## config.mk

```make
export PLATFORM = ihp-sg13g2
export DESIGN_NAME = seven_segment_reader
export DESIGN_NICKNAME = d
export VERILOG_FILES = /design/src/rtl/seven_segment_pkg.sv /design/src/rtl/seven_segment_pattern_decoder.sv /design/src/rtl/seven_segment_reader.sv
export SDC_FILE = /design/constraint.sdc
export NUM_CORES = 1
export LEC_CHECK = 0
export ABC_AREA = 1
export BUFFER_PORTS_ARGS = -buffer_cell sg13g2_buf_2
export CAP_MARGIN = 30
export CORE_ASPECT_RATIO = 2
export CORE_MARGIN = 17
export CORE_UTILIZATION = 55
export CTS_BUF_LIST = sg13g2_buf_8
export DETAILED_ROUTE_END_ITERATION = 8
export MAX_ROUTING_LAYER = Metal4
export PLACE_DENSITY = 0.79
export SYNTH_ARGS = -nofsm -noshare
export SYNTH_HDL_FRONTEND = slang
export SYNTH_HIERARCHICAL = 1
export SYNTH_SLANG_ARGS = --single-unit
```

## constraint.sdc

```tcl
create_clock -name clock_pos -period 1.7 [get_ports clock_pos]
set_input_delay 0 -clock clock_pos [delete_from_list [all_inputs] [get_ports clock_pos]]
set_output_delay 0 -clock clock_pos [all_outputs]
set_load 0.005 [all_outputs]
```

## src/rtl/seven_segment_pkg.sv

```systemverilog
// ============================================================================
// Module   : seven_segment_pkg
// Purpose  : Shared seven-segment constants, legal glyph table, one-hot helper.
// Revision : 1.0  initial release
// ============================================================================
`default_nettype none

package seven_segment_pkg;

  // Segment bit positions within a {g,f,e,d,c,b,a} bus
  localparam int SEG_A = 0;
  localparam int SEG_B = 1;
  localparam int SEG_C = 2;
  localparam int SEG_D = 3;
  localparam int SEG_E = 4;
  localparam int SEG_F = 5;
  localparam int SEG_G = 6;

  localparam logic [6:0] SEG_BLANK = 7'h00;

  // Active-high glyphs; the array index is the hex value the glyph shows
  localparam logic [6:0] SEG_TABLE [16] = '{
    7'h3F, 7'h06, 7'h5B, 7'h4F, 7'h66, 7'h6D, 7'h7D, 7'h07,
    7'h7F, 7'h6F, 7'h77, 7'h7C, 7'h39, 7'h5E, 7'h79, 7'h71
  };

  function automatic logic is_onehot(input logic [7:0] v);
    return (v != 8'h00) && ((v & (v - 8'h01)) == 8'h00);
  endfunction

endpackage

`default_nettype wire

```

## src/rtl/seven_segment_pattern_decoder.sv

```systemverilog
// ============================================================================
// Module   : seven_segment_pattern_decoder
// Purpose  : Active-high 7-bit segment pattern -> hex nibble plus legal flag.
// Revision : 1.0  initial release
// ============================================================================
`default_nettype none

module seven_segment_pattern_decoder
  import seven_segment_pkg::*;
(
  input  logic [6:0] pattern_i,
  output logic [3:0] nibble_o,
  output logic       legal_o
);

  always_comb begin
    nibble_o = 4'h0;
    legal_o  = 1'b0;
    for (int i = 0; i < 16; i++) begin
      if (pattern_i == SEG_TABLE[i]) begin
        nibble_o = 4'(i);
        legal_o  = 1'b1;
      end
    end
  end

endmodule

`default_nettype wire

```

## src/rtl/seven_segment_reader.sv

```systemverilog
// ============================================================================
// Module   : seven_segment_reader
// Purpose  : Recovers hex digits from a scanned seven-segment bus after a
//            programmable dwell. Define SEVEN_SEGMENT_READER_SYNC_EN to add
//            two-flop input synchronizers (+2 cycles latency).
// Revision : 1.0  initial release
// ============================================================================
`default_nettype none

module seven_segment_reader
  import seven_segment_pkg::*;
#(
  parameter int DIGITS       = 4,
  parameter int STABLE_COUNT = 4,
  parameter int COUNT_WIDTH  = 8
) (
  input  logic                  clock_pos,
  input  logic                  reset_pos,
  input  logic                  common_anod,
  input  logic [6:0]            segment_in,
  input  logic [DIGITS-1:0]     digit_select,
  output logic [4*DIGITS-1:0]   vector_out,
  output logic [DIGITS-1:0]     digit_valid,
  output logic [DIGITS-1:0]     pattern_error,
  output logic                  update_pulse
);

  localparam int                     RAW_W    = DIGITS + 7;
  localparam logic [COUNT_WIDTH-1:0] C_STABLE = COUNT_WIDTH'(STABLE_COUNT);
  localparam logic [COUNT_WIDTH-1:0] C_ONE    = COUNT_WIDTH'(1);

  logic [6:0]        seg;
  logic [DIGITS-1:0] sel;
  logic              anod;

`ifdef SEVEN_SEGMENT_READER_SYNC_EN
  logic [6:0]        seg_meta_q,  seg_sync_q;
  logic [DIGITS-1:0] sel_meta_q,  sel_sync_q;
  logic              anod_meta_q, anod_sync_q;

  always_ff @(posedge clock_pos) begin
    if (reset_pos) begin
      seg_meta_q  <= '0;
      seg_sync_q  <= '0;
      sel_meta_q  <= '0;
      sel_sync_q  <= '0;
      anod_meta_q <= 1'b0;
      anod_sync_q <= 1'b0;
    end else begin
      seg_meta_q  <= segment_in;
      seg_sync_q  <= seg_meta_q;
      sel_meta_q  <= digit_select;
      sel_sync_q  <= sel_meta_q;
      anod_meta_q <= common_anod;
      anod_sync_q <= anod_meta_q;
    end
  end

  assign seg  = seg_sync_q;
  assign sel  = sel_sync_q;
  assign anod = anod_sync_q;
`else
  assign seg  = segment_in;
  assign sel  = digit_select;
  assign anod = common_anod;
`endif

  logic [6:0]       pattern;
  logic [RAW_W-1:0] raw;
  logic             sel_onehot;
  logic [3:0]       nibble;
  logic             legal;

  assign pattern    = anod ? ~seg : seg;
  assign raw        = {sel, pattern};
  assign sel_onehot = is_onehot(8'(sel));

  seven_segment_pattern_decoder u_decoder (
    .pattern_i (pattern),
    .nibble_o  (nibble),
    .legal_o   (legal)
  );

  logic [RAW_W-1:0]       sample_q;
  logic [COUNT_WIDTH-1:0] cnt_q, cnt_d;
  logic                   commit;
  logic [4*DIGITS-1:0]    vector_q;
  logic [DIGITS-1:0]      valid_q;
  logic [DIGITS-1:0]      error_q;
  logic                   pulse_q;

  // Commit only on the edge the count first reaches STABLE_COUNT, so a held
  // input saturates without re-committing.
  always_comb begin
    cnt_d  = cnt_q;
    commit = 1'b0;
    if (!sel_onehot) begin
      cnt_d = '0;
    end else if (raw == sample_q) begin
      cnt_d  = (cnt_q >= C_STABLE) ? C_STABLE : cnt_q + C_ONE;
      commit = (cnt_q < C_STABLE) && (cnt_d == C_STABLE);
    end else begin
      cnt_d  = C_ONE;
      commit = (C_ONE == C_STABLE);
    end
  end

  always_ff @(posedge clock_pos) begin
    if (reset_pos) begin
      sample_q <= {{DIGITS{1'b0}}, SEG_BLANK};
      cnt_q    <= '0;
      vector_q <= '0;
      valid_q  <= '0;
      error_q  <= '0;
      pulse_q  <= 1'b0;
    end else begin
      sample_q <= raw;
      cnt_q    <= cnt_d;
      pulse_q  <= commit;
      for (int i = 0; i < DIGITS; i++) begin
        if (commit && sel[i]) begin
          if (legal) begin
            vector_q[4*i +: 4] <= nibble;
            valid_q[i]         <= 1'b1;
            error_q[i]         <= 1'b0;
          end else begin
            error_q[i]         <= 1'b1;
          end
        end
      end
    end
  end

  assign vector_out    = vector_q;
  assign digit_valid   = valid_q;
  assign pattern_error = error_q;
  assign update_pulse  = pulse_q;

endmodule

`default_nettype wire
```

==> flow_metrics.py, run 1 <==
metrics = {
    "clocking": {
        "postCtsSetupRepairBufs": 0,
        "cts_tree": "done",
        "cts_root_buf": "buf_8",
        "clk_latency_ns": 0.17,
        "clk_pin_slew_worst_paths_ns": 0.03,
        "cts.htree.levels": 3,
        "cts_sinks": 39,
        "cts_buffer_depth": 2,
        "numCtsBuffers": 9,
    },
    "pwr": {
        "clockPowerShare_pct": 29.9,
        "peakVddDrop_uv": 4250,
        "swShare_pct": 17.5,
        "combPwrFrac_pct": 9.5,
        "leakagePower_nw": 169,
        "power.switching_uw": 367,
        "powerDensity_nw_per_um2": 411,
        "p_int_mw": 1.72,
        "power_frac_seq_pct": 60.6,
    },
    "routing": {
        "wl_metal4_um": 255,
        "via_count": 1881,
        "drtAntennaViolNets": 0,
        "viasPerCell": 4.89,
        "routed_wl_um": 7140,
        "route.metal3.wl_um": 2380,
        "drc": 0,
        "wl_metal2_um": 4510,
        "post_drt_wl_per_cell_um": 18.5,
        "drt_pass1_iterations": 4,
        "drt-initial-drc-count": 135,
    },
    "critical_path": {
        "critical_path_class": "in -> reg",
        "crit_path_start_kind": "input pin",
        "cp.required_ns": 1.76,
        "regToRegStartpoint": "sample_q[8]$_SDFF_PP0_",
        "cp_max_fo": 8,
        "cp.arrival_ns": 1.50,
        "reg2reg_slack_ns": 0.36,
        "timing.rr.end": "vector_out[15]$_SDFFE_PP0P_",
        "critPathCaptureType": "flop",
        "reg2regPathDepth": 11,
    },
    "sta": {
        "tns_ns": 0,
        "tightest_slew_ns": 0.299,
        "min_period_ns": 1.44,
        "finalMaxSlewViolations": 0,
        "setup_viol_count_final": 0,
        "skew_ns": 0.00348,
        "rsz0062_at_grt": "false",
        "hold_viol": 0,
        "timing.final.crit_share_pct": 84.7,
        "fmax_mhz": 694,
        "drv_fanout": 0,
        "slew_headroom_pct": 88.1,
        "holdWs_ns": 0.0239,
    },
    "grt": {
        "antenna_found_initial": 0,
        "metal2_usage_pct": 22.9,
        "grt_first_pass_wirelength_um": 11700,
        "grt_use_total_pct": 10.2,
        "grt_pass1_vias": 1936,
        "gr-usage-metal3_pct": 8.36,
        "use_metal4_pct": 0,
        "overflow": 0,
        "grt_busiest_layer": "Metal2",
        "grt_max_degree": 9,
    },
    "finish": {
        "nNetsFinal": 400,
        "syn2layout_area_growth_pct": 19.8,
        "layout-drive-gt1-share_pct": 27.3,
        "fillers": 411,
        "final_util_pct": 68.4,
        "antennaDiodeCount": 0,
    },
    "synthesis": {
        "syn_area_per_cell_um2": 14.4,
        "synth_top_area_share_pct": 45.1,
        "synth_cell_types": 26,
        "synth.cell_area_um2": 4240,
        "yosysMostFrequentCell": "nand2_1",
        "synth_cells": 295,
        "yosysWarnings": 4,
        "synth_seq_area_share_pct": 45.1,
        "synth_area_leaders": "dfrbpq_1, nand2_1, nor2b_2, nor2_1, nand3_1",
        "synth.top_cells.by_count": "nand2_1, dfrbpq_1, nor2_1, inv_1, nand3_1",
        "ys_seq_elements": 39,
        "ys.flop_type": "dfrbpq_1",
        "synth_top_cell_by_area": "dfrbpq_1",
    },
    "die": {
        "dieArea_um2": 15200,
        "start_util_pct": 57.1,
        "chipHeight_um": 158,
        "coreArea_um2": 7430,
        "rows": 32,
        "ios": 39,
        "die_w_um": 96.1,
        "nWellTaps": 0,
    },
    "min_path": {
        "hold_end": "sample_q[7]$_SDFF_PP0_",
        "whs_path_depth": 3,
        "worstHoldStart": "digit_select[0]",
        "hp-class": "in -> reg",
    },
    "placement": {
        "hpwl_um": 5860,
        "place.gp.congestion": 0.607,
        "port_buffers": 38,
    },
    "job": {
        "max-cap-violations": 0,
    },
    "outcome": {
        "status": "finished clean",
    },
}
==> power groups by stage <==
stage	Clock [mW]	Combinational, mW	Sequential [mW]
after floorplan	0	0.154	1.28
final	0.624	0.199	1.27
after global routing	0.675	0.225	1.27
after detailed placement	0	0.194	1.28
after global placement	0	0.191	1.28
after CTS	0.638	0.197	1.27
==> critical path, stage by stage <==
cell,delay [ns]
buf_2,0.12
buf_1,0.13
xnor2_1,0.14
inv_1,0.14
nor2b_2,0.13
nand2_1,0.06
nand3_1,0.14
nor2_2,0.10
nand2_2,0.13
buf_2,0.15
nand2_2,0.08
nand2b_1,0.08
nor2b_2,0.09
==> per-stage QoR <==
stage	setup slack, ns	total power [mW]	std cells	area [um^2]
after detailed placement	0.0416	1.47	374	4840
final	0.260	2.09	385	5080
after global routing	0.0524	2.17	385	5080
after CTS	0.208	2.10	385	5080
after global placement	0.106	1.47	374	4840
after floorplan	0.448	1.43	333	4520
==> worst max-delay path by stage <==
| stage | to | depth (start not counted) | start | slack (ns) |
|---|---|---|---|---|
| final | vector_out[6]$_SDFFE_PP0P_ | 13 | common_anod | 0.26 |
| after global placement | vector_out[1]$_SDFFE_PP0P_ | 15 | common_anod | 0.11 |
| after global routing | vector_out[6]$_SDFFE_PP0P_ | 18 | common_anod | 0.05 |
| after CTS | vector_out[6]$_SDFFE_PP0P_ | 15 | common_anod | 0.21 |
| after detailed placement | vector_out[1]$_SDFFE_PP0P_ | 15 | common_anod | 0.04 |
| after floorplan | vector_out[0]$_SDFFE_PP0P_ | 14 | common_anod | 0.45 |
==> cell families (layout without fill, tap and decap cells) <==
kind of cell / Yosys count / count (layout) / share of synthesized area (%)
compound gates: 10 / 10 / 2.18
flops: 39 / 39 / 45.1
simple gates: 190 / 190 / 40.5
other cells: 1 / 39 / 0.171
xor+xnor: 16 / 16 / 5.48
buf+inv: 39 / 91 / 6.63
==> registers in the layout (all words and copies together) (netlist names) <==
signal and count:
pattern_error 4, digit_valid 4, update_pulse 1, vector_out 16, cnt_q 3, sample_q 11
==> cell usage in the layout (no fill, tap or decap), types with 2 or more instances in the layout <==
master / n
nand2_1: 51
dfrbpq_1: 39
tiehi: 39
buf_2: 39
nor2_1: 30
inv_1: 27
nand3_1: 22
nand2b_1: 21
nor2b_2: 21
nand2_2: 17
nor2_2: 12
xnor2_1: 11
nor2b_1: 9
buf_8: 9
buf_1: 9
xor2_1: 5
a21oi_1: 5
o21ai_1: 4
inv_2: 4
nor3_1: 2
inv_4: 2
==> repair_timing <==
action,4_1_cts,5_1_grt
endpoints found under the setup margin,0,3
endpoints found under the hold margin,2,0
hold buffers,1,0
resized for setup,0,1
==> layout make-up <==
class | instances | area (um^2) | area share [%]
inverters | 32 | 192 | 3.79
clock inverters | 1 | 5.44 | 0.107
clock buffers | 9 | 212 | 4.18
tie cells | 39 | 283 | 5.57
flip-flops and latches | 39 | 1910 | 37.6
repair buffers | 49 | 435 | 8.57
multi-input cells | 216 | 2040 | 40.2
==> layer usage <==
layer / share of wire, % / up-vias
Metal5: 0 / -
Metal4: 3.6 / 0
Metal3: 33 / 36
Metal2: 63 / 776
Metal1: - / 1069
No activity file was read; power rests on OpenSTA's default activity.
==> run 2, diff against run 1 <==
clock period = 1.4 ns   (was 1.7 ns; I/O delays follow)
==> run 2 against run 1 <==
Net effect:
- die area did not move
- hold slack got worse by 0.0045 ns
- clock-buffer cell count did not move
- via count rose by 4.0%
- worst setup slack got worse by 0.15 ns
- utilization rose by 2.8 points
- critical path type is now reg -> reg
- largest cell class unchanged
- largest power group unchanged
==> flow_metrics.py, run 2 (synthesis gave the netlist of run 1 again) <==
metrics = {
    "clocking": {
        "cts.htree.levels": 3,
        "clk_latency_ns": 0.17,
        "cts_sinks": 39,
        "cts_root_buf": "buf_8",
        "numCtsBuffers": 9,
        "cts_tree": "done",
        "clk_pin_slew_worst_paths_ns": 0.03,
        "cts_buffer_depth": 2,
    },
    "critical_path": {
        "crit_path_start_kind": "flop",
        "timing.rr.end": "vector_out[14]$_SDFFE_PP0P_",
        "regToRegStartpoint": "sample_q[8]$_SDFF_PP0_",
        "reg2regPathDepth": 11,
        "cp.arrival_ns": 1.34,
        "cp.required_ns": 1.45,
        "cp_max_fo": 6,
        "endpoint": "vector_out[14]$_SDFFE_PP0P_",
        "critical_path_class": "reg -> reg",
        "critPathCaptureType": "flop",
        "reg2reg_slack_ns": 0.11,
        "crit_path_start": "sample_q[8]$_SDFF_PP0_",
    },
    "finish": {
        "antennaDiodeCount": 0,
        "fillers": 394,
        "final_util_pct": 71.1,
        "syn2layout_area_growth_pct": 24.6,
        "layout_commonest_cell": "nand2_1",
        "final_cells": 403,
        "largest_register_ffs": 16,
        "layout_common_cells": "nand2_1, buf_2, dfrbpq_1, tiehi, nor2_1",
        "nNetsFinal": 418,
        "layout-drive-gt1-share_pct": 27.8,
    },
    "sta": {
        "hold_viol": 0,
        "finalMaxSlewViolations": 0,
        "finalWorstSetupSlack_ns": 0.110,
        "drv_fanout": 0,
        "tightest_slew_ns": 0.174,
        "slew_headroom_pct": 93.1,
        "fmax_mhz": 775,
        "skew_ns": 0.00220,
        "min_period_ns": 1.29,
        "timing.final.crit_share_pct": 92.1,
        "setup_viol_count_final": 0,
    },
    "routing": {
        "wl_metal4_um": 318,
        "routed_wl_um": 7270,
        "drtAntennaViolNets": 0,
        "viasPerCell": 4.85,
        "via_count": 1956,
        "drt_pass1_iterations": 4,
        "drt-initial-drc-count": 114,
        "post_drt_wl_per_cell_um": 18.0,
        "route.metal3.wl_um": 2320,
        "drc": 0,
        "wl_metal2_um": 4630,
    },
    "outcome": {
        "status": "finished clean",
    },
    "placement": {
        "place.gp.congestion": 0.618,
        "port_buffers": 38,
        "hpwl_um": 6040,
        "post-place-ws_ns": -0.0310,
        "dp_cells": 391,
    },
    "pwr": {
        "powerDensity_nw_per_um2": 487,
        "leakagePower_nw": 159,
        "peakVddDrop_uv": 6120,
    },
    "grt": {
        "grt_use_total_pct": 10.6,
        "grt_max_degree": 9,
        "overflow": 0,
        "grt_pass1_vias": 2018,
        "grt_first_pass_wirelength_um": 12100,
        "antenna_found_initial": 0,
    },
    "job": {
        "max-cap-violations": 0,
    },
    "die": {
        "chipHeight_um": 158,
        "rows": 32,
        "die_w_um": 96.1,
        "start_util_pct": 57.1,
        "nWellTaps": 0,
        "coreArea_um2": 7430,
        "dieArea_um2": 15200,
        "ios": 39,
    },
    "min_path": {
        "hp-class": "in -> reg",
        "whs_path_depth": 2,
    },
}
## run 2: how the worst min path moves through the flow
stage,from,endpoint,slack [ns]
3_3_place_gp,reset_pos,sample_q[6]$_SDFF_PP0_,0.15
5_1_grt,digit_select[3],sample_q[10]$_SDFF_PP0_,0.02
3_5_place_dp,reset_pos,sample_q[6]$_SDFF_PP0_,0.15
2_1_floorplan,digit_select[1],sample_q[8]$_SDFF_PP0_,0.09
4_1_cts,digit_select[2],sample_q[9]$_SDFF_PP0_,0.01
6_report,digit_select[2],sample_q[9]$_SDFF_PP0_,0.02
## run 2: per-layer routing
metal	global-route usage (%)	part of all wire, %
Metal5	-	0
Metal4	0.237	4.4
Metal3	8.16	32
Metal2	24.3	64
## run 2: per-stage QoR
step	cell area, um^2	hold WS (ns)	TNS (ns)	power, mW
final	5290	0.0195	0	2.57
after global routing	5290	0.0167	-0.104	2.67
after CTS	5270	0.0108	0	2.59
after detailed placement	5040	0.150	-0.285	1.83
after global placement	5040	0.147	-0.0576	1.82
after floorplan	4520	0.0901	0	1.74
## run 2: timing repair
item	in CTS	in global routing
endpoints found under the setup margin	0	3
setup buffers	0	2
resized for setup	0	2
hold endpoints to repair	1	0
hold buffers	1	0
## run 2: critical path: stages, from the launching register on
cell and delay [ns]:
dfrbpq_1 0.17, xnor2_1 0.09, nand2_1 0.08, nor2_2 0.06
nand2_2 0.05, nor2_2 0.08, nand3_1 0.09, buf_2 0.13
nor2b_2 0.12, nand2_2 0.13, nand2b_1 0.06, nor2b_2 0.10
## run 2: cell type report
| type | count | area [um^2] | area share, % |
|---|---|---|---|
| Multi-Input combinational cell | 216 | 2050 | 38.8 |
| Sequential cell | 39 | 1910 | 36.1 |
| Timing Repair Buffer | 67 | 633 | 12.0 |
| Tie cell | 39 | 283 | 5.36 |
| Clock buffer | 9 | 212 | 4.02 |
| Inverter | 32 | 192 | 3.64 |
| Clock inverter | 1 | 5.44 | 0.103 |
## run 2: power breakdown
group	total [mW]	internal [mW]	switching (mW)
clock	0.756	0.473	0.283
sequential	1.54	1.53	0.00579
combinational	0.280	0.115	0.165
